This design was run with modified .lib files in place of the original ASAP7 PDK's. Gate delays, capacitances and power were changed (see the excerpt below), so these are not the results of the original ASAP7. The PDK's .lef, .gds and wire RC files are unchanged.

--- config.mk ---
export PLATFORM = asap7
export DESIGN_NAME = reg_writeback_flat
export DESIGN_NICKNAME = d
export VERILOG_FILES = /design/src/rtl/reg_writeback_if.sv /design/src/rtl/reg_writeback.sv /design/src/flat_wrapper.sv
export SDC_FILE = /design/constraint.sdc
export NUM_CORES = 1
export LEC_CHECK = 0
export ABC_AREA = 1
export BUFFER_PORTS_ARGS = -buffer_cell BUFx4_ASAP7_75t_R
export CORE_ASPECT_RATIO = 0.9
export CORE_MARGIN = 1
export CORE_UTILIZATION = 60
export CORNER = TC
export DETAILED_ROUTE_END_ITERATION = 12
export PLACE_DENSITY = 0.87
export RECOVER_POWER = 50
export SYNTH_ARGS = -nofsm -noshare
export SYNTH_HDL_FRONTEND = slang
export SYNTH_SLANG_ARGS = --single-unit
export TC_NLDM_LIB_FILES = /design/modified/asap7sc7p5t_AO_RVT_TT_nldm_211120.lib /design/modified/asap7sc7p5t_INVBUF_RVT_TT_nldm_220122.lib /design/modified/asap7sc7p5t_OA_RVT_TT_nldm_211120.lib /design/modified/asap7sc7p5t_SIMPLE_RVT_TT_nldm_211120.lib /design/modified/asap7sc7p5t_SEQ_RVT_TT_nldm_220123.lib
--- constraint.sdc ---
# times in ps, capacitances in fF
create_clock -name WB_clk -period 490 [get_ports WB_clk]
set_input_delay 49 -clock WB_clk [delete_from_list [all_inputs] [get_ports WB_clk]]
set_output_delay 49 -clock WB_clk [all_outputs]
set_load 0.5 [all_outputs]
--- src/rtl/reg_writeback_if.sv ---
// Writeback bus bundle: ALU and long-path result inputs, scoreboard reservation,
// stall/error status and the registered register-file write port.
interface reg_writeback_if #(
    parameter int DATA_W = 32,
    parameter int ADDR_W = 5
);
    logic              WB_alu_valid;
    logic [ADDR_W-1:0] WB_alu_addr;
    logic [DATA_W-1:0] WB_alu_data;
    logic              WB_lng_valid;
    logic              WB_lng_ready;
    logic [ADDR_W-1:0] WB_lng_addr;
    logic [DATA_W-1:0] WB_lng_data;
    logic              WB_rsv_valid;
    logic [ADDR_W-1:0] WB_rsv_addr;
    logic [31:0]       WB_pending;
    logic              WB_alu_stall;
    logic              WB_err;
    logic              WB_reg_write;
    logic [ADDR_W-1:0] WB_reg_addr;
    logic [DATA_W-1:0] WB_reg_data;

    modport master (
        output WB_alu_valid, WB_alu_addr, WB_alu_data,
        output WB_lng_valid, WB_lng_addr, WB_lng_data,
        output WB_rsv_valid, WB_rsv_addr,
        input  WB_lng_ready, WB_pending, WB_alu_stall, WB_err,
        input  WB_reg_write, WB_reg_addr, WB_reg_data
    );

    modport slave (
        input  WB_alu_valid, WB_alu_addr, WB_alu_data,
        input  WB_lng_valid, WB_lng_addr, WB_lng_data,
        input  WB_rsv_valid, WB_rsv_addr,
        output WB_lng_ready, WB_pending, WB_alu_stall, WB_err,
        output WB_reg_write, WB_reg_addr, WB_reg_data
    );
endinterface

--- src/rtl/reg_writeback.sv ---
// Single register-file write owner: ALU results win unless stalled, long-path results queue in a FIFO.
// Latency 1 cycle to the write port; long path backpressured by FIFO full, ALU throttled via registered stall.
module reg_writeback #(
    parameter int DATA_W     = 32,
    parameter int ADDR_W     = 5,
    parameter int FIFO_DEPTH = 2
) (
    input  logic          WB_clk,
    input  logic          WB_rst_n,
    reg_writeback_if.slave wb
);
    localparam int PTR_W = (FIFO_DEPTH > 1) ? $clog2(FIFO_DEPTH) : 1;
    localparam int CNT_W = PTR_W + 1;

    logic [ADDR_W-1:0] fifo_addr_q [FIFO_DEPTH];
    logic [DATA_W-1:0] fifo_data_q [FIFO_DEPTH];
    logic [PTR_W-1:0]  wr_ptr_q, wr_ptr_d, rd_ptr_q, rd_ptr_d;
    logic [CNT_W-1:0]  count_q, count_d;
    logic [1:0]        starve_q, starve_d;
    logic              stall_q, stall_d, err_q, err_d;
    logic [31:0]       pending_q, pending_d;
    logic              wr_q, wr_d;
    logic [ADDR_W-1:0] waddr_q, waddr_d;
    logic [DATA_W-1:0] wdata_q, wdata_d;

    logic              fifo_empty, fifo_full, push, pop, alu_win;
    logic [ADDR_W-1:0] head_addr;
    logic [DATA_W-1:0] head_data;
    logic [31:0]       set_mask, clr_mask;

    always_comb begin
        fifo_empty = (count_q == '0);
        fifo_full  = (count_q == CNT_W'(FIFO_DEPTH));
        push       = wb.WB_lng_valid && !fifo_full;
        // A stalled ALU only loses when there is actually a queued entry to drain.
        alu_win    = wb.WB_alu_valid && (!stall_q || fifo_empty);
        pop        = !alu_win && !fifo_empty;
        head_addr  = fifo_addr_q[rd_ptr_q];
        head_data  = fifo_data_q[rd_ptr_q];

        wr_ptr_d = push ? wr_ptr_q + PTR_W'(1) : wr_ptr_q;
        rd_ptr_d = pop  ? rd_ptr_q + PTR_W'(1) : rd_ptr_q;
        count_d  = count_q;
        case ({push, pop})
            2'b10:   count_d = count_q + CNT_W'(1);
            2'b01:   count_d = count_q - CNT_W'(1);
            default: count_d = count_q;
        endcase

        wr_d    = 1'b0;
        waddr_d = '0;
        wdata_d = '0;
        if (alu_win) begin
            wr_d    = (wb.WB_alu_addr != '0);
            waddr_d = wb.WB_alu_addr;
            wdata_d = wb.WB_alu_data;
        end else if (pop) begin
            wr_d    = (head_addr != '0);
            waddr_d = head_addr;
            wdata_d = head_data;
        end

        starve_d = '0;
        if (alu_win && !fifo_empty)
            starve_d = (starve_q == 2'd3) ? 2'd3 : starve_q + 2'd1;

        stall_d = stall_q;
        if (starve_d == 2'd3)
            stall_d = 1'b1;
        else if (pop)
            stall_d = 1'b0;

        err_d = err_q || (wb.WB_alu_valid && stall_q && !fifo_empty);

        // Reservation is applied after the clear so a same-cycle re-reserve survives.
        set_mask  = wb.WB_rsv_valid ? (32'd1 << wb.WB_rsv_addr) : 32'd0;
        clr_mask  = pop ? (32'd1 << head_addr) : 32'd0;
        pending_d = (pending_q & ~clr_mask) | set_mask;
        pending_d[0] = 1'b0;
    end

    always_ff @(posedge WB_clk) begin
        if (push) begin
            fifo_addr_q[wr_ptr_q] <= wb.WB_lng_addr;
            fifo_data_q[wr_ptr_q] <= wb.WB_lng_data;
        end
    end

    always_ff @(posedge WB_clk or negedge WB_rst_n) begin
        if (!WB_rst_n) begin
            wr_ptr_q  <= '0;
            rd_ptr_q  <= '0;
            count_q   <= '0;
            starve_q  <= '0;
            stall_q   <= 1'b0;
            err_q     <= 1'b0;
            pending_q <= '0;
            wr_q      <= 1'b0;
            waddr_q   <= '0;
            wdata_q   <= '0;
        end else begin
            wr_ptr_q  <= wr_ptr_d;
            rd_ptr_q  <= rd_ptr_d;
            count_q   <= count_d;
            starve_q  <= starve_d;
            stall_q   <= stall_d;
            err_q     <= err_d;
            pending_q <= pending_d;
            wr_q      <= wr_d;
            waddr_q   <= waddr_d;
            wdata_q   <= wdata_d;
        end
    end

    assign wb.WB_lng_ready = !fifo_full;
    assign wb.WB_pending   = pending_q;
    assign wb.WB_alu_stall = stall_q;
    assign wb.WB_err       = err_q;
    assign wb.WB_reg_write = wr_q;
    assign wb.WB_reg_addr  = waddr_q;
    assign wb.WB_reg_data  = wdata_q;
endmodule

--- src/flat_wrapper.sv ---
// flat-port wrapper written by rule: the top's interface ports become plain ports
module reg_writeback_flat 
#(
    parameter int DATA_W     = 32,
    parameter int ADDR_W     = 5,
    parameter int FIFO_DEPTH = 2
)
  (WB_clk, WB_rst_n, wb_WB_alu_valid, wb_WB_alu_addr, wb_WB_alu_data, wb_WB_lng_valid, wb_WB_lng_addr, wb_WB_lng_data, wb_WB_rsv_valid, wb_WB_rsv_addr, wb_WB_lng_ready, wb_WB_pending, wb_WB_alu_stall, wb_WB_err, wb_WB_reg_write, wb_WB_reg_addr, wb_WB_reg_data);
  reg_writeback_if #(.DATA_W(DATA_W), .ADDR_W(ADDR_W)) wb_i ();
  input  logic WB_clk;
  input  logic WB_rst_n;
  input wire logic [$bits(wb_i.WB_alu_valid)-1:0] wb_WB_alu_valid;
  input wire logic [$bits(wb_i.WB_alu_addr)-1:0] wb_WB_alu_addr;
  input wire logic [$bits(wb_i.WB_alu_data)-1:0] wb_WB_alu_data;
  input wire logic [$bits(wb_i.WB_lng_valid)-1:0] wb_WB_lng_valid;
  input wire logic [$bits(wb_i.WB_lng_addr)-1:0] wb_WB_lng_addr;
  input wire logic [$bits(wb_i.WB_lng_data)-1:0] wb_WB_lng_data;
  input wire logic [$bits(wb_i.WB_rsv_valid)-1:0] wb_WB_rsv_valid;
  input wire logic [$bits(wb_i.WB_rsv_addr)-1:0] wb_WB_rsv_addr;
  output wire logic [$bits(wb_i.WB_lng_ready)-1:0] wb_WB_lng_ready;
  output wire logic [$bits(wb_i.WB_pending)-1:0] wb_WB_pending;
  output wire logic [$bits(wb_i.WB_alu_stall)-1:0] wb_WB_alu_stall;
  output wire logic [$bits(wb_i.WB_err)-1:0] wb_WB_err;
  output wire logic [$bits(wb_i.WB_reg_write)-1:0] wb_WB_reg_write;
  output wire logic [$bits(wb_i.WB_reg_addr)-1:0] wb_WB_reg_addr;
  output wire logic [$bits(wb_i.WB_reg_data)-1:0] wb_WB_reg_data;
  assign wb_i.WB_alu_valid = wb_WB_alu_valid;
  assign wb_i.WB_alu_addr = wb_WB_alu_addr;
  assign wb_i.WB_alu_data = wb_WB_alu_data;
  assign wb_i.WB_lng_valid = wb_WB_lng_valid;
  assign wb_i.WB_lng_addr = wb_WB_lng_addr;
  assign wb_i.WB_lng_data = wb_WB_lng_data;
  assign wb_i.WB_rsv_valid = wb_WB_rsv_valid;
  assign wb_i.WB_rsv_addr = wb_WB_rsv_addr;
  assign wb_WB_lng_ready = wb_i.WB_lng_ready;
  assign wb_WB_pending = wb_i.WB_pending;
  assign wb_WB_alu_stall = wb_i.WB_alu_stall;
  assign wb_WB_err = wb_i.WB_err;
  assign wb_WB_reg_write = wb_i.WB_reg_write;
  assign wb_WB_reg_addr = wb_i.WB_reg_addr;
  assign wb_WB_reg_data = wb_i.WB_reg_data;
  reg_writeback #(.DATA_W(DATA_W), .ADDR_W(ADDR_W), .FIFO_DEPTH(FIFO_DEPTH)) u_core (.WB_clk(WB_clk), .WB_rst_n(WB_rst_n), .wb(wb_i));
endmodule
--- asap7_excerpts/config.mk ---
# Some lines of asap7/config.mk
# A value set with ?= is a default, which the design's own settings replace.
export DONT_USE_CELLS          = *x1p*_ASAP7* *xp*_ASAP7*
export DONT_USE_CELLS          += SDF* ICG*
export IO_PLACER_H             ?= M4
export IO_PLACER_V             ?= M5
export MIN_ROUTING_LAYER       ?= M2
export MIN_CLK_ROUTING_LAYER   ?= M4
export MAX_ROUTING_LAYER       ?= M7
--- asap7_excerpts/tech.lef ---
# Some lines of asap7/lef/asap7_tech_1x_201209.lef
LAYER M2
  TYPE ROUTING ;
  DIRECTION HORIZONTAL ;
  WIDTH 0.018 ;
  PITCH 0.045 0.036 ;
END M2
LAYER M3
  TYPE ROUTING ;
  DIRECTION VERTICAL ;
  PITCH 0.036 ;
  WIDTH 0.018 ;
END M3
LAYER M4
  TYPE ROUTING ;
  DIRECTION HORIZONTAL ;
  PITCH 0.048 ;
  WIDTH 0.024 ;
END M4
LAYER M5
  TYPE ROUTING ;
  DIRECTION VERTICAL ;
  PITCH 0.048 ;
  WIDTH 0.024 ;
END M5
LAYER M6
  TYPE ROUTING ;
  DIRECTION HORIZONTAL ;
  PITCH 0.064 ;
  WIDTH 0.032 ;
END M6
LAYER M7
  TYPE ROUTING ;
  DIRECTION VERTICAL ;
  PITCH 0.064 ;
  WIDTH 0.032 ;
  TYPE ROUTING ;
  DIRECTION VERTICAL ;
END M7
# Some lines of asap7/lef/asap7sc7p5t_28_R_1x_220121a.lef
SITE asap7sc7p5t
  CLASS CORE ;
  SIZE 0.054 BY 0.270 ;
END asap7sc7p5t
--- asap7_excerpts/setRC.tcl ---
# Some lines of asap7/setRC.tcl
# kohm/um and fF/um, for estimates until the routed wires are extracted.
set_layer_rc -layer M2 -resistance 4.62311E-02 -capacitance 1.84542E-01
set_layer_rc -layer M3 -resistance 3.63251E-02 -capacitance 1.53955E-01
set_layer_rc -layer M4 -resistance 2.03083E-02 -capacitance 1.89434E-01
set_layer_rc -layer M5 -resistance 1.93005E-02 -capacitance 1.71593E-01
set_layer_rc -layer M6 -resistance 1.18619E-02 -capacitance 1.76146E-01
set_layer_rc -layer M7 -resistance 1.25311E-02 -capacitance 1.47030E-01
set_wire_rc -signal -resistance 3.23151E-02 -capacitance 1.73323E-01
set_wire_rc -clock -resistance 5.13971E-02 -capacitance 1.44549E-01
--- asap7_excerpts/modified/cells.lib ---
/* Modified .lib (not the original ASAP7 values) */
/* Excerpt of the modified library that the flow read. Cells: for some kinds of gate, the type with
   the most total area after synthesis of run 1. Some cells of the worst setup path after synthesis
   of run 1 are included. Some of that path's arcs have their delay table, with only the index
   points near the path's slews and loads. Of an arc's conditions, only those that set its delay on
   the path are kept. The other tables are samples, cut to their first index points. All files have
   the units and conditions of the first. Other cells, attributes and tables are omitted. */
/* /design/modified/asap7sc7p5t_AO_RVT_TT_nldm_211120.lib (modified) */
library (asap7sc7p5t_AO_RVT_TT_nldm_211120) {
  delay_model : table_lookup;
  capacitive_load_unit (1,ff);
  leakage_power_unit : "1pW";
  time_unit : "1ps";
  voltage_unit : "1V";
  input_threshold_pct_fall : 50;
  input_threshold_pct_rise : 50;
  nom_voltage : 0.7;
  output_threshold_pct_fall : 50;
  output_threshold_pct_rise : 50;
  slew_lower_threshold_pct_fall : 10;
  slew_lower_threshold_pct_rise : 10;
  slew_upper_threshold_pct_fall : 90;
  slew_upper_threshold_pct_rise : 90;
  lu_table_template (delay_template_7x7_x1) {
    variable_1 : input_net_transition;
    variable_2 : total_output_net_capacitance;
  }
  cell (AO21x1_ASAP7_75t_R) {
    area : 0.08748;
    leakage_power () {
      value : 94.6397;
    }
    pin (Y) {
      direction : output;
      function : "(A1 * A2) + (B)";
    }
    pin (A1) {
      direction : input;
      capacitance : 0.556025;
    }
    pin (A2) {
      direction : input;
      capacitance : 0.57002;
    }
    pin (B) {
      direction : input;
      capacitance : 0.570737;
    }
  }
  cell (AOI21x1_ASAP7_75t_R) {
    area : 0.11664;
    pin (Y) {
      direction : output;
      function : "(!A1 * !B) + (!A2 * !B)";
      timing () {
        related_pin : "B";
        timing_sense : negative_unate;
        timing_type : combinational;
        when : "(A1 * !A2)";
        cell_fall (delay_template_7x7_x1) {
          index_1 ("10, 20, 40");
          index_2 ("2.88, 5.76, 11.52");
          values ( \
            "8.78182, 13.3084, 22.2327", \
            "10.909, 15.4437, 24.3492", \
            "14.5902, 20.0185, 28.9493" \
          );
        }
      }
    }
    pin (A1) {
      direction : input;
      capacitance : 1.11252;
    }
    pin (A2) {
      direction : input;
      capacitance : 0.963289;
    }
    pin (B) {
      direction : input;
      capacitance : 1.13437;
    }
  }
}
/* /design/modified/asap7sc7p5t_INVBUF_RVT_TT_nldm_220122.lib (modified) */
library (asap7sc7p5t_INVBUF_RVT_TT_nldm_211120) {
  lu_table_template (delay_template_7x7_x1) {
    variable_1 : input_net_transition;
    variable_2 : total_output_net_capacitance;
  }
  cell (BUFx2_ASAP7_75t_R) {
    area : 0.0729;
    leakage_power () {
      value : 61.3917;
    }
    pin (Y) {
      direction : output;
      function : "A";
      timing () {
        related_pin : "A";
        timing_sense : positive_unate;
        timing_type : combinational;
        cell_rise (delay_template_7x7_x1) {
          index_1 ("10, 20");
          index_2 ("2.88, 5.76, 11.52");
          values ( \
            "14.0007, 17.88, 25.1297", \
            "16.0744, 19.8671, 27.1151" \
          );
        }
      }
    }
    pin (A) {
      direction : input;
      capacitance : 0.438109;
    }
  }
  cell (INVx1_ASAP7_75t_R) {
    area : 0.04374;
    leakage_power () {
      value : 28.6489;
    }
    pin (Y) {
      direction : output;
      function : "!A";
      timing () {
        related_pin : "A";
        timing_sense : negative_unate;
        timing_type : combinational;
        cell_rise (delay_template_7x7_x1) {
          index_1 ("5, 10, 20");
          index_2 ("0.72, 1.44, 2.88");
          values ( \
            "7.87415, 11.219, 17.7561", \
            "9.91727, 13.2421, 19.7367", \
            "13.2162, 17.4062, 24.1276" \
          );
        }
      }
    }
    pin (A) {
      direction : input;
      capacitance : 0.626127;
    }
  }
}
/* /design/modified/asap7sc7p5t_OA_RVT_TT_nldm_211120.lib (modified) */
library (asap7sc7p5t_OA_RVT_TT_nldm_211120) {
  lu_table_template (delay_template_7x7_x1) {
    variable_1 : input_net_transition;
    variable_2 : total_output_net_capacitance;
  }
  cell (OAI21x1_ASAP7_75t_R) {
    area : 0.11664;
    leakage_power () {
      value : 95.2578;
    }
    pin (Y) {
      direction : output;
      function : "(!A1 * !A2) + (!B)";
      timing () {
        related_pin : "A2";
        timing_sense : negative_unate;
        timing_type : combinational;
        cell_rise (delay_template_7x7_x1) {
          index_1 ("10, 20");
          index_2 ("0.72, 1.44");
          values ( \
            "8.76817, 10.9012", \
            "10.6187, 12.9065" \
          );
        }
      }
    }
    pin (A1) {
      direction : input;
      capacitance : 1.03453;
    }
    pin (A2) {
      direction : input;
      capacitance : 0.885822;
    }
    pin (B) {
      direction : input;
      capacitance : 1.16314;
    }
  }
}
/* /design/modified/asap7sc7p5t_SIMPLE_RVT_TT_nldm_211120.lib (modified) */
library (asap7sc7p5t_SIMPLE_RVT_TT_nldm_211120) {
  lu_table_template (delay_template_7x7_x1) {
    variable_1 : input_net_transition;
    variable_2 : total_output_net_capacitance;
  }
  power_lut_template (power_template_7x7_x1) {
    variable_1 : input_transition_time;
    variable_2 : total_output_net_capacitance;
  }
  cell (AND2x2_ASAP7_75t_R) {
    area : 0.08748;
    pin (Y) {
      direction : output;
      function : "(A * B)";
      timing () {
        related_pin : "B";
        timing_sense : positive_unate;
        timing_type : combinational;
        cell_rise (delay_template_7x7_x1) {
          index_1 ("20, 40");
          index_2 ("2.88, 5.76, 11.52");
          values ( \
            "19.9216, 24.4498, 32.9111", \
            "23.6534, 28.2336, 36.6648" \
          );
        }
      }
    }
    pin (A) {
      direction : input;
      capacitance : 0.41566;
    }
    pin (B) {
      direction : input;
      capacitance : 0.452637;
    }
  }
  cell (AND4x1_ASAP7_75t_R) {
    area : 0.10206;
    leakage_power () {
      value : 66.332;
    }
    pin (Y) {
      direction : output;
      function : "(A * B * C * D)";
    }
    pin (A) {
      direction : input;
      capacitance : 0.511373;
    }
    pin (B) {
      direction : input;
      capacitance : 0.475168;
    }
    pin (C) {
      direction : input;
      capacitance : 0.472401;
    }
    pin (D) {
      direction : input;
      capacitance : 0.48829;
    }
  }
  cell (NAND2x1_ASAP7_75t_R) {
    area : 0.08748;
    leakage_power () {
      value : 59.3031;
    }
    pin (Y) {
      direction : output;
      function : "(!A) + (!B)";
      timing () {
        related_pin : "A";
        timing_sense : negative_unate;
        timing_type : combinational;
        cell_rise (delay_template_7x7_x1) {
          index_1 ("20, 40, 80");
          index_2 ("1.44, 2.88");
          values ( \
            "14.441, 18.9328", \
            "19.4966, 24.7518", \
            "26.8326, 33.8431" \
          );
        }
      }
      internal_power () {
        related_pin : "B";
        rise_power (power_template_7x7_x1) {
          index_1 ("5, 10, 20");
          index_2 ("0.72, 1.44, 2.88");
          values ( \
            "0.211346, 0.219753, 0.226562", \
            "0.203031, 0.209618, 0.217237", \
            "0.194806, 0.199818, 0.20741" \
          );
        }
      }
    }
    pin (A) {
      direction : input;
      capacitance : 0.891165;
    }
    pin (B) {
      direction : input;
      capacitance : 0.891298;
    }
  }
  cell (NOR2x1_ASAP7_75t_R) {
    area : 0.08748;
    leakage_power () {
      value : 54.9821;
    }
    pin (Y) {
      direction : output;
      function : "(!A * !B)";
      internal_power () {
        related_pin : "B";
        rise_power (power_template_7x7_x1) {
          index_1 ("5, 10, 20");
          index_2 ("0.72, 1.44, 2.88");
          values ( \
            "0.161938, 0.165111, 0.167392", \
            "0.156803, 0.161687, 0.163042", \
            "0.153278, 0.15588, 0.158772" \
          );
        }
      }
    }
    pin (A) {
      direction : input;
      capacitance : 0.86117;
    }
    pin (B) {
      direction : input;
      capacitance : 0.874775;
    }
  }
  cell (NOR3x1_ASAP7_75t_R) {
    area : 0.16038;
    pin (Y) {
      direction : output;
      function : "(!A * !B * !C)";
      timing () {
        related_pin : "C";
        timing_sense : negative_unate;
        timing_type : combinational;
        cell_fall (delay_template_7x7_x1) {
          index_1 ("20, 40");
          index_2 ("0.72, 1.44");
          values ( \
            "12.9837, 14.9981", \
            "17.5013, 19.974" \
          );
        }
      }
    }
    pin (A) {
      direction : input;
      capacitance : 1.13162;
    }
    pin (B) {
      direction : input;
      capacitance : 1.09926;
    }
    pin (C) {
      direction : input;
      capacitance : 1.06227;
    }
  }
  cell (OR4x1_ASAP7_75t_R) {
    area : 0.10206;
    leakage_power () {
      value : 44.4134;
    }
    pin (Y) {
      direction : output;
      function : "(A) + (B) + (C) + (D)";
      timing () {
        related_pin : "A";
        timing_sense : positive_unate;
        timing_type : combinational;
        cell_rise (delay_template_7x7_x1) {
          index_1 ("5, 10");
          index_2 ("0.72, 1.44");
          values ( \
            "13.0916, 16.0653", \
            "14.7357, 17.6953" \
          );
        }
      }
    }
    pin (A) {
      direction : input;
      capacitance : 0.661754;
    }
    pin (B) {
      direction : input;
      capacitance : 0.612559;
    }
    pin (C) {
      direction : input;
      capacitance : 0.608032;
    }
    pin (D) {
      direction : input;
      capacitance : 0.629628;
    }
  }
  cell (TIEHIx1_ASAP7_75t_R) {
    area : 0.04374;
    leakage_power () {
      value : 0.587478;
    }
    pin (H) {
      direction : output;
      function : "1";
    }
  }
  cell (XOR2x2_ASAP7_75t_R) {
    area : 0.16038;
    leakage_power () {
      value : 191.436;
    }
    pin (Y) {
      direction : output;
      function : "(A * !B) + (!A * B)";
      timing () {
        related_pin : "A";
        timing_sense : positive_unate;
        timing_type : combinational;
        when : "!B";
        cell_rise (delay_template_7x7_x1) {
          index_1 ("5, 10, 20");
          index_2 ("1.44, 2.88, 5.76");
          values ( \
            "25.533, 29.8633, 37.2847", \
            "26.8701, 31.1975, 38.6188", \
            "29.3494, 33.6566, 41.052" \
          );
        }
      }
    }
    pin (A) {
      direction : input;
      capacitance : 0.884004;
    }
    pin (B) {
      direction : input;
      capacitance : 0.93315;
    }
  }
}
/* /design/modified/asap7sc7p5t_SEQ_RVT_TT_nldm_220123.lib (modified) */
library (asap7sc7p5t_SEQ_RVT_TT_nldm_220123) {
  lu_table_template (delay_template_7x7) {
    variable_1 : input_net_transition;
    variable_2 : total_output_net_capacitance;
  }
  power_lut_template (passive_power_template_7x1) {
    variable_1 : input_transition_time;
  }
  cell (DFFASRHQNx1_ASAP7_75t_R) {
    area : 0.37908;
    leakage_power () {
      value : 178.904;
    }
    pin (QN) {
      direction : output;
      function : "IQN";
      timing () {
        related_pin : "CLK";
        timing_sense : non_unate;
        timing_type : rising_edge;
        cell_rise (delay_template_7x7) {
          index_1 ("5, 10, 20");
          index_2 ("2.88, 5.76");
          values ( \
            "43.5511, 53.0028", \
            "44.7094, 54.1617", \
            "46.9629, 56.412" \
          );
        }
      }
    }
    pin (CLK) {
      direction : input;
      capacitance : 0.536963;
      internal_power () {
        when : "(!D * !RESETN * !SETN * !QN)";
        rise_power (passive_power_template_7x1) {
          index_1 ("5, 10");
          values ( \
            "0.328427, 0.324853" \
          );
        }
      }
    }
    pin (D) {
      direction : input;
      capacitance : 0.651548;
    }
    pin (RESETN) {
      direction : input;
      capacitance : 0.858156;
    }
    pin (SETN) {
      direction : input;
      capacitance : 1.25216;
    }
    ff (IQN,IQNN) {
      clear : "!SETN";
      clocked_on : "CLK";
      next_state : "!D";
      preset : "!RESETN";
    }
  }
}
The following results are with the modified .lib, not the original.
Use of the excerpt's cells after synthesis of run 1
{"lib_cell": "DFFASRHQNx1", "n": 77, "total_area_um2": 29.189}
{"lib_cell": "NAND2x1", "n": 103, "total_area_um2": 9.010}
{"lib_cell": "NOR2x1", "n": 87, "total_area_um2": 7.611}
{"lib_cell": "AO21x1", "n": 82, "total_area_um2": 7.173}
{"lib_cell": "INVx1", "n": 87, "total_area_um2": 3.805}
{"lib_cell": "OAI21x1", "n": 25, "total_area_um2": 2.916}
{"lib_cell": "NOR3x1", "n": 15, "total_area_um2": 2.406}
{"lib_cell": "BUFx2", "n": 29, "total_area_um2": 2.114}
{"lib_cell": "AND4x1", "n": 12, "total_area_um2": 1.225}
{"lib_cell": "AOI21x1", "n": 10, "total_area_um2": 1.166}
{"lib_cell": "OR4x1", "n": 8, "total_area_um2": 0.816}
{"lib_cell": "AND2x2", "n": 7, "total_area_um2": 0.612}
{"lib_cell": "XOR2x2", "n": 3, "total_area_um2": 0.481}
{"lib_cell": "TIEHIx1", "n": 1, "total_area_um2": 0.044}
{"lib_cell": "other types (16)", "n": 160, "total_area_um2": 32.615}
{"lib_cell": "all cells", "n": 706, "total_area_um2": 101.185}

Cell delays on the worst setup path before layout of run 1
Ideal clock, no wire load.
{"block": "synth_path_start", "path_type": "register to register", "launch_clock_arrival_ps": 0.0}
{"lib_cell": "DFFASRHQNx1", "arc": "CLK->QN", "edges": "rise->rise", "in_slew_ps": 0.0, "fanout": 6, "load_fF": 4.25, "arc_delay_ps": 46.9}
{"lib_cell": "AND2x2", "arc": "B->Y", "edges": "rise->rise", "in_slew_ps": 33.9, "fanout": 4, "load_fF": 3.72, "arc_delay_ps": 23.9}
{"lib_cell": "AOI21x1", "arc": "B->Y", "edges": "rise->fall", "in_slew_ps": 15.8, "fanout": 6, "load_fF": 4.07, "arc_delay_ps": 11.9}
{"lib_cell": "NAND2x1", "arc": "A->Y", "edges": "fall->rise", "in_slew_ps": 21.3, "fanout": 2, "load_fF": 1.45, "arc_delay_ps": 14.8}
{"lib_cell": "BUFx2", "arc": "A->Y", "edges": "rise->rise", "in_slew_ps": 16.7, "fanout": 10, "load_fF": 10.22, "arc_delay_ps": 24.8}
{"lib_cell": "NOR3x1", "arc": "C->Y", "edges": "rise->fall", "in_slew_ps": 30.3, "fanout": 1, "load_fF": 0.89, "arc_delay_ps": 15.8}
{"lib_cell": "OAI21x1", "arc": "A2->Y", "edges": "fall->rise", "in_slew_ps": 15.7, "fanout": 1, "load_fF": 0.65, "arc_delay_ps": 9.6}
{"block": "synth_path_end", "arrival_ps": 147.7, "t_required_ps": 475.8, "slack_ps": 328.1}

The following results are with the modified .lib, not the original.
==> results of run 1 <==
[metrics by stage]
stage | setup WS (ps) | util [%] | instances | hold slack [ps]
final | 243 | 75.4 | 1023 | 17.5
after global routing | 238 | 75.4 | 1023 | 14.5
after CTS | 249 | 75.4 | 1023 | 16.2
after detailed placement | 249 | 72.5 | 991 | 37.9
after global placement | 216 | 72.3 | 990 | 36.8
after floorplan | 328 | - | 782 | 34.8
[flip-flops by register name, summed over array words and instances (netlist names)]
register                count
u_core.wr_ptr_q             1
u_core.wb.WB_pending       31
u_core.wb.WB_reg_write      1
u_core.starve_q             2
u_core.count_q              2
u_core.fifo_addr_q         10
u_core.wb.WB_err            1
u_core.wb.WB_alu_stall      1
u_core.fifo_data_q         64
u_core.wb.WB_reg_data      32
u_core.rd_ptr_q             1
u_core.wb.WB_reg_addr       5
[worst max path at each step]
stage                 startpoint                       end  slack [ps]
4_1_cts        u_core.count_q[0]  u_core.wb.WB_pending[20]         249
3_3_place_gp   u_core.count_q[0]    u_core.wb.WB_reg_write         216
6_report         u_core.rd_ptr_q  u_core.wb.WB_pending[19]         243
2_1_floorplan  u_core.count_q[0]  u_core.wb.WB_pending[10]         328
3_5_place_dp   u_core.count_q[0]  u_core.wb.WB_pending[18]         249
5_1_grt        u_core.count_q[0]  u_core.wb.WB_pending[16]         238
[routing by layer]
metal  track usage, %  vias to the layer above  share of wire (%)
M7                  0                        -                  0
M6                  0                        0                  0
M5               4.35                        0                4.7
M4               4.46                      101                 13
M3               22.1                      542                 49
M2               24.5                     3729                 33
M1                  -                     2655                  -
[Yosys cell counts]
| cell | count |
|---|---|
| AND2x2 | 7 |
| AND3x1 | 2 |
| AND4x1 | 12 |
| AO21x1 | 82 |
| AO22x1 | 4 |
| AO31x2 | 8 |
| AO32x1 | 33 |
| AOI211x1 | 2 |
| AOI21x1 | 10 |
| BUFx2 | 29 |
| BUFx3 | 10 |
| BUFx6f | 2 |
| DFFASRHQNx1 | 77 |
| DFFHQNx1 | 74 |
| INVx1 | 87 |
| INVx2 | 4 |
| INVx4 | 1 |
| NAND2x1 | 103 |
| NAND2x2 | 7 |
| NAND3x1 | 8 |
| NOR2x1 | 87 |
| NOR2x2 | 1 |
| NOR3x1 | 15 |
| OA21x2 | 2 |
| OAI21x1 | 25 |
| OR2x2 | 1 |
| OR4x1 | 8 |
| TIEHIx1 | 1 |
| TIELOx1 | 1 |
| XOR2x2 | 3 |
[report_power, final]
part	internal, mW	leakage [nW]	switching [mW]
clock network	0.144	3.06	0.159
registers	0.828	19.1	0.120
logic	0.375	30.8	0.420
[cell type report]
class                      count  area, sq um  share of cell area (%)
sequential                   151         50.8                    40.6
multi-input combinational    420         42.9                    34.3
timing repair buffer         160         16.5                    13.2
inverter                      92         4.10                    3.27
tie                           78         3.41                    2.73
clock buffer                  17         3.37                    2.69
tap                           90         2.62                    2.10
clock inverter                15         1.46                    1.17
[cells by family (layout without fill, tap and decap cells)]
group / Yosys count / in the layout / synth area share (%)
other: 2 / 78 / 0.0865
buffers and inverters: 133 / 284 / 7.32
flip-flops: 151 / 151 / 50.2
AO/OA/AOI/OAI: 166 / 166 / 17.8
XOR/XNOR: 3 / 3 / 0.476
AND/OR/NAND/NOR: 251 / 251 / 24.1
==> summary.txt, run 1 <==
Setup path
  • Cell family with most CP delay: compound AO/OA/AOI/OAI gates
  • Worst r2r src: u_core.rd_ptr_q
  • CP Data Required Time: between 500 and 600 ps
  • R2R cell count: 6
  • Worst setup EP type: register
  • Max stage delay cell, worst path: AOI21x1
  • Buffer and inverter count on the worst path: 1
  • Reg2reg end: u_core.wb.WB_pending[19]
  • Reg2reg setup slack: between 200 and 250 ps
  • Critical path peak fanout: 16
  • Levels on crit path: 6
  • Arr. time, crit path: between 200 and 300 ps
  • Setup CP Type: register to register
  • Slowest stage delay, CP: roughly 55 ps
  • Worst-path cell chain: AND2x2 -> AOI21x1 -> INVx4 -> NAND3x1 -> OAI21x1 -> NAND2x2
  • Crit path launch type: register

Floorplanning
  • Die Y: between 10 and 15 um
  • Starting Density: between 60% and 70%
  • Die width: between 15 and 20 um
  • Die area: ~220 sq um
  • # rows: between 40 and 50
  • I/O Pins: 157
  • CORE AREA: ~170 sq um

Clock tree
  • Clock buffer depth: 2
  • Clk root buf: BUFx4
  • Clock Latency Late Sink: approximately 50 ps
  • Post-CTS setup buffers: 0
  • CTS tree: built
  • CTS buffer count: 17
  • CTS Hold Bufs: 0
  • H-tree depth: 4
  • Clock Pin Slew Worst Setup and Hold Paths: ~12 ps
  • Clock sink count: 151
  • Resized cells post-CTS: 0

Worst hold path
  • Hold path start: wb_WB_alu_data[20]
  • Worst Hold End: u_core.wb.WB_reg_data[20]
  • Min-Delay Path Depth: 2
  • Hold Path Class: primary input to register

Routing
  • Total Wirelength: between 2000 and 2500 um
  • WL M2: 663 um
  • Via count: 7027
  • 1st-pass router iterations: 4
  • DR WL M3: ~1000 um
  • Routed length per instance: about 2.0 um
  • Remaining DRCs: 0
  • Iter 0 DRT Violations: approximately 160
  • Detail Route Antenna Nets: 0
  • M4 routed WL: about 260 um
  • DR vias/cell: around 7

Final layout
  • Filler instances: around 760
  • Most frequent cells in the layout: 155 x BUFx4, 103 x NAND2x1, 90 x INVx1
  • Layout cell share with drive strength beyond 1: a little under a quarter
  • Final Net Count: roughly 1000
  • Inserted Diodes: 0
  • Design area: 125 sq um
  • Commonest non-fill, non-tap cell in the layout: BUFx4
  • Area grow syn2layout: 23.6%

Timing
  • Slew of the pin with the lowest slew margin: between 200 and 300 ps
  • Clock skew: 3.75 ps
  • F_max: roughly 4 GHz
  • RSZ-0062 raised after global routing: false
  • Setup violators final: 0
  • Max-slew violation count: 0
  • Endpoints failing hold: 0
  • Setup TNS: 0 ps
  • Share of the clock period used by the worst path: around half
  • Min Tclk post-route: approximately 250 ps
  • Slew headroom: between 10% and 20%

Power
  • Leakage: between 50 and 60 nW
  • Peak VDD IR: between 4000 and 5000 uV
  • PwrDens: 16300 nW/um^2
  • Tot Pwr: a little over 2 mW

Placed design
  • Dpl cell area: ~120 sq um
  • DP HPWL: about 1400 um
  • GPL Wtd Cong: between 0.5 and 0.6
  • Port bufs: roughly 160

Synthesis
  • Sequential area share after synthesis: between 50 and 60%
  • Mapped Area: just over 100 sq um
  • Mapped Avg Cell Area: about 0.14 sq um
  • Largest area contributor in the netlist: DFFASRHQNx1
  • Yosys top cell area share: between 20% and 30%
  • Largest cells by area after synthesis: DFFASRHQNx1 29%, DFFHQNx1 21%, NAND2x1 8.9%
  • Ys Warns: 1
  • FF+latch count, synth: 151
  • Syn Inst Count: between 700 and 800
  • Synth unique cells: 30

Global route
  • Pin count of the biggest net entering global routing: between 70 and 80
  • Global Route Usage Sum: 11.3%
  • Vias in the first global route: just under 7000
  • Total grt overflow: 0
  • First-pass GRT wire length: 3290 um

Outcome
  • Outcome: completed

Flow run
  • Max-cap violations: 0
No activity file was read; power rests on OpenSTA's default activity.
==> run 2: changes to the inputs <==
- CORE_UTILIZATION: 60 -> 51
- PLACE_DENSITY: 0.87 -> 0.79
- clock period: 490 -> 207 ps (I/O delays scaled with it)
The following results are with the modified .lib, not the original.
==> summary.txt, run 2 (synthesis gave the netlist of run 1 again) <==
Final layout
  • Largest register by flop count: u_core.fifo_data_q
  • Area grow syn2layout: 37.3%
  • Filler instances: between 900 and 1000
  • Design area: 139 sq um
  • Max FFs per register: 64
  • Multi-input logic area: ~43 sq um
  • Sequential Area: 50.8 sq um
  • Non-Filler Instances: around 1200
  • Inserted Diodes: 0
  • Most frequent cells in the layout: 155 x BUFx4, 142 x BUFx2, 103 x NAND2x1
  • Layout cell share with drive strength beyond 1: 35.3%
  • Commonest non-fill, non-tap cell in the layout: BUFx4
  • Final Net Count: approximately 1200

Clock tree
  • Clock sink count: 151
  • Post-CTS setup buffers: 0
  • Resized cells post-CTS: 0
  • CTS buffer count: 17
  • H-tree depth: 4
  • Clock buffer depth: 2
  • Clock Pin Slew Worst Setup and Hold Paths: about 12 ps
  • CTS tree: built
  • Clk root buf: BUFx4
  • Clock Latency Late Sink: 48 ps
  • CTS Hold Bufs: between 100 and 150

Timing
  • Min Tclk post-route: 181 ps
  • Setup violators final: 0
  • Clock skew: 3.90 ps
  • F_max: about 5.5 GHz
  • RSZ-0062 raised after global routing: false
  • Share of the clock period used by the worst path: 87.3%
  • Setup TNS: 0 ps
  • Max-slew violation count: 0
  • Slew headroom: between 40% and 50%
  • Slew of the pin with the lowest slew margin: approximately 160 ps
  • Endpoints failing hold: 0

Power
  • Peak VDD IR: around 12000 uV
  • PwrDens: about 36000 nW/um^2
  • Leakage: a little under 60 nW

Setup path
  • Arr. time, crit path: ~210 ps
  • Worst-path cell chain: BUFx3 -> NOR2x1 -> AOI21x1 -> BUFx3 -> NAND3x1 -> NOR3x1 -> OAI21x1
  • Most frequent CP cell: BUFx3
  • CP Data Required Time: around 240 ps
  • Slowest stage delay, CP: between 40 and 50 ps
  • Setup CP Type: register to register
  • Cell family with most CP delay: simple AND/OR/NAND/NOR gates
  • Buffer and inverter count on the worst path: 2
  • Crit path launch type: register
  • Critical path peak fanout: 16
  • Worst setup EP type: register
  • Max stage delay cell, worst path: DFFASRHQNx1

Placed design
  • Dpl cells: about 1000
  • Dpl cell area: approximately 120 sq um
  • GPL Wtd Cong: 0.556
  • Port bufs: ~160
  • DP HPWL: 1450 um

Floorplanning
  • Die Y: around 15 um
  • CORE AREA: 196 sq um
  • Starting Density: 51.7%
  • Die area: approximately 260 sq um
  • # rows: about 50
  • I/O Pins: around 160
  • Die width: roughly 17 um

Routing
  • Detail Route Antenna Nets: 0
  • 1st-pass router iterations: 4
  • Iter 0 DRT Violations: 165
  • Total Wirelength: approximately 2200 um
  • DR vias/cell: between 6 and 7
  • Routed length per instance: around 1.8 um
  • Via count: 7529
  • Remaining DRCs: 0

Global route
  • Pin count of the biggest net entering global routing: 49
  • First-pass GRT wire length: 3400 um
  • Vias in the first global route: between 7000 and 8000
  • Total grt overflow: 0
  • Global Route Usage Sum: 10.2%

Worst hold path
  • Hold Path Class: primary input to register

Outcome
  • Outcome: completed

Flow run
  • Max-cap violations: 0
[run 2: cell types whose count changed in the layout (fill, tap and decap cells not counted), sizes merged]
cell | before | now
BUF | 177 | 341
INV | 106 | 100
CKINVDC | 1 | 5
[run 2: where the power goes]
group | leakage, nW | internal [mW] | switching [mW]
Clock | 3.33 | 0.368 | 0.396
Sequential | 19.1 | 1.96 | 0.280
Combinational | 36.6 | 0.974 | 1.01
[run 2: routing by layer]
layer  up-vias  routed length, um  GRT usage (%)
M7           -                  0              0
M6           0                  0              0
M5           0                110           3.78
M4         115                227           2.92
M3         460               1060           20.7
M2        3975                762           22.7
M1        2979                  -              -
[run 2: final timing paths]
path                                          start                         to  slack [ps]  cells after the start
max in group asynchronous                  WB_rst_n   u_core.wb.WB_reg_addr[1]          96                      4
min                              wb_WB_lng_data[30]  u_core.fifo_data_q[0][30]           2                      3
min in group asynchronous                  WB_rst_n    u_core.wb.WB_pending[7]          27                      3
max reg2reg                         u_core.rd_ptr_q   u_core.wb.WB_pending[18]          26                      7
min reg2reg                u_core.wb.WB_pending[16]   u_core.wb.WB_pending[16]          37                      1
max                                 u_core.rd_ptr_q   u_core.wb.WB_pending[18]          26                      7
[run 2: worst register-to-register path, delay by kind of cell, from the launching register on]
family / cells / stage delay [ps]
AO/OA/AOI/OAI: 2 / 19
buffers and inverters: 2 / 40
flip-flops: 1 / 48
AND/OR/NAND/NOR: 3 / 60
[run 2: layout make-up]
type	count	area share (%)
tap	98	2.06
timing repair buffer	322	20.8
clock buffer	19	2.59
sequential	151	36.5
inverter	92	2.95
tie	78	2.45
multi-input combinational	420	30.9
clock inverter	13	1.72
[run 2: per-stage QoR]
step                hold slack, ps  utilization, %  power, mW  setup WS, ps
floorplan                     6.52               -       3.65          45.1
global placement              36.8            62.8       4.18          32.5
detailed placement            37.3            62.8       4.20          29.1
CTS                        0.00547            70.6       5.00          26.7
global route                0.0523            71.0       5.15          17.9
finish                        2.32            71.0       4.99          26.3
==> run 3: changes to the inputs <==
- CORE_UTILIZATION: 51 -> 40
- PLACE_DENSITY: 0.79 -> unset
The following results are with the modified .lib, not the original.
==> summary.txt, run 3 (synthesis gave the netlist of run 1 again) <==
Outcome
  • Outcome: completed

Final layout
  • Finished Core Util: about 56%
  • Layout cell share with drive strength beyond 1: a little over a third
  • Inserted Diodes: 0
  • Area grow syn2layout: 37.8%
  • Final Net Count: ~1200
  • Non-Filler Instances: ~1200
  • Most frequent cells in the layout: 156 x BUFx4, 156 x BUFx2, 103 x NAND2x1
  • Largest register by flop count: u_core.fifo_data_q
  • Max FFs per register: 64
  • Filler instances: ~1300

Floorplanning
  • Die Y: roughly 17 um
  • Starting Density: 40.8%
  • # rows: 55
  • Die area: 321 sq um
  • Die width: between 15 and 20 um
  • I/O Pins: about 160
  • CORE AREA: 248 sq um

Routing
  • DR WL M3: 1070 um
  • DR vias/cell: approximately 6.1
  • Via count: 7424
  • M4 routed WL: about 190 um
  • 1st-pass router iterations: 3
  • Detail Route Antenna Nets: 0
  • Total Wirelength: roughly 2200 um
  • Routed length per instance: 1.81 um
  • Remaining DRCs: 0
  • WL M2: 858 um
  • Iter 0 DRT Violations: approximately 130

Placed design
  • Dpl cells: ~1000
  • Port bufs: roughly 160
  • GPL Wtd Cong: around 0.55
  • DP HPWL: ~1500 um

Setup path
  • Reg2reg end: u_core.fifo_data_q[0][11]
  • Reg2reg setup slack: about 27 ps
  • Slowest stage delay, CP: around 41 ps
  • Worst r2r src: u_core.count_q[1]
  • Critical path peak fanout: 32
  • Max stage delay cell, worst path: DFFASRHQNx1
  • CP Data Required Time: roughly 250 ps
  • Arr. time, crit path: roughly 220 ps
  • Setup CP Type: register to register
  • Worst setup EP type: register
  • Crit path launch type: register
  • R2R cell count: 6
  • Worst-path cell chain: INVx1 -> NAND2x2 -> AND3x1 -> BUFx6f -> NOR2x1 -> AO21x1

Power
  • Leakage: ~59 nW
  • PwrDens: 35500 nW/um^2
  • Peak VDD IR: between 10000 and 15000 uV

Worst hold path
  • Min-Delay Path Depth: 3
  • Worst Hold End: u_core.wb.WB_pending[11]
  • Hold path start: wb_WB_rsv_addr[2]
  • Hold Path Class: primary input to register

Timing
  • Setup violators final: 0
  • Endpoints failing hold: 0
  • Clock skew: between 6 and 7 ps
  • Max-slew violation count: 0
  • Share of the clock period used by the worst path: 87.1%
  • Min Tclk post-route: about 180 ps
  • Slew of the pin with the lowest slew margin: approximately 120 ps
  • Setup TNS: 0 ps
  • F_max: about 5.5 GHz
  • Slew headroom: 62.3%
  • RSZ-0062 raised after global routing: false

Clock tree
  • CTS buffer count: 17
  • H-tree depth: 4
  • CTS tree: built
  • Clock buffer depth: 2
  • Clk root buf: BUFx4
  • Resized cells post-CTS: 0
  • Clock sink count: between 150 and 200
  • Clock Latency Late Sink: 51 ps
  • Clock Pin Slew Worst Setup and Hold Paths: 13 ps
  • Post-CTS setup buffers: 0

Flow run
  • Max-cap violations: 0

Global route
  • First-pass GRT wire length: between 3000 and 4000 um
  • Vias in the first global route: between 7000 and 8000
  • Total grt overflow: 0
  • Pin count of the biggest net entering global routing: 49
  • Global Route Usage Sum: around 8.6%
run 3: worst max path at each step:
stage | startpoint | endpoint | slack [ps] | depth (start not counted)
5_1_grt | u_core.count_q[1] | u_core.fifo_data_q[0][12] | 19 | 6
4_1_cts | u_core.rd_ptr_q | u_core.wb.WB_pending[7] | 31 | 7
3_3_place_gp | u_core.rd_ptr_q | u_core.wb.WB_pending[3] | 34 | 7
2_1_floorplan | u_core.count_q[0] | u_core.wb.WB_pending[10] | 45 | 6
6_report | u_core.count_q[1] | u_core.fifo_data_q[0][11] | 27 | 6
3_5_place_dp | u_core.rd_ptr_q | u_core.wb.WB_pending[7] | 32 | 7
run 3: worst max-delay path: cells and delay by family (launching register included):
kind | cells | cell delay [ps]
simple gates | 3 | 60
buf+inv | 2 | 49
compound gates | 1 | 14
flops | 1 | 41
run 3: power breakdown:
group          leakage [nW]  switching (mW)  total [mW]  internal (mW)
Sequential             19.1           0.272        2.23           1.96
Combinational          36.3            1.01        1.95          0.944
Clock                  3.31           0.402       0.766          0.364
Total                  58.7            1.68        4.95           3.27
run 3: repair_timing:
action	CTS	global route
endpoints found under the setup margin	0	0
endpoints found under the hold margin	137	47
hold buffers	131	23
run 3: final cells by class:
type | instances | area, sq um | area share, %
timing repair buffer | 331 | 29.1 | 20.8
tie | 78 | 3.41 | 2.45
clock inverter | 13 | 2.42 | 1.74
multi-input combinational | 420 | 42.9 | 30.8
inverter | 92 | 4.10 | 2.94
tap | 110 | 3.21 | 2.30
sequential | 151 | 50.8 | 36.4
clock buffer | 18 | 3.54 | 2.54
run 3: through the flow:
stage | hold WS, ps | worst slack (ps) | total power, mW | area, sq um
floorplan | 6.52 | 45.1 | 3.65 | 105
finish | 1.54 | 26.7 | 4.95 | 139
global placement | 32.9 | 33.8 | 4.18 | 122
global route | 0.590 | 18.6 | 5.13 | 139
detailed placement | 33.1 | 32.1 | 4.18 | 122
CTS | 0.0432 | 30.6 | 4.98 | 138
run 3: metal layers:
metal / track usage [%] / share of wire [%] / vias up
M7: 0 / 0 / -
M6: 0 / 0 / 0
M5: 2.46 / 3.6 / 0
M4: 3.36 / 8.7 / 89
M3: 17.0 / 49 / 357
M2: 19.2 / 39 / 3982
M1: - / - / 2996
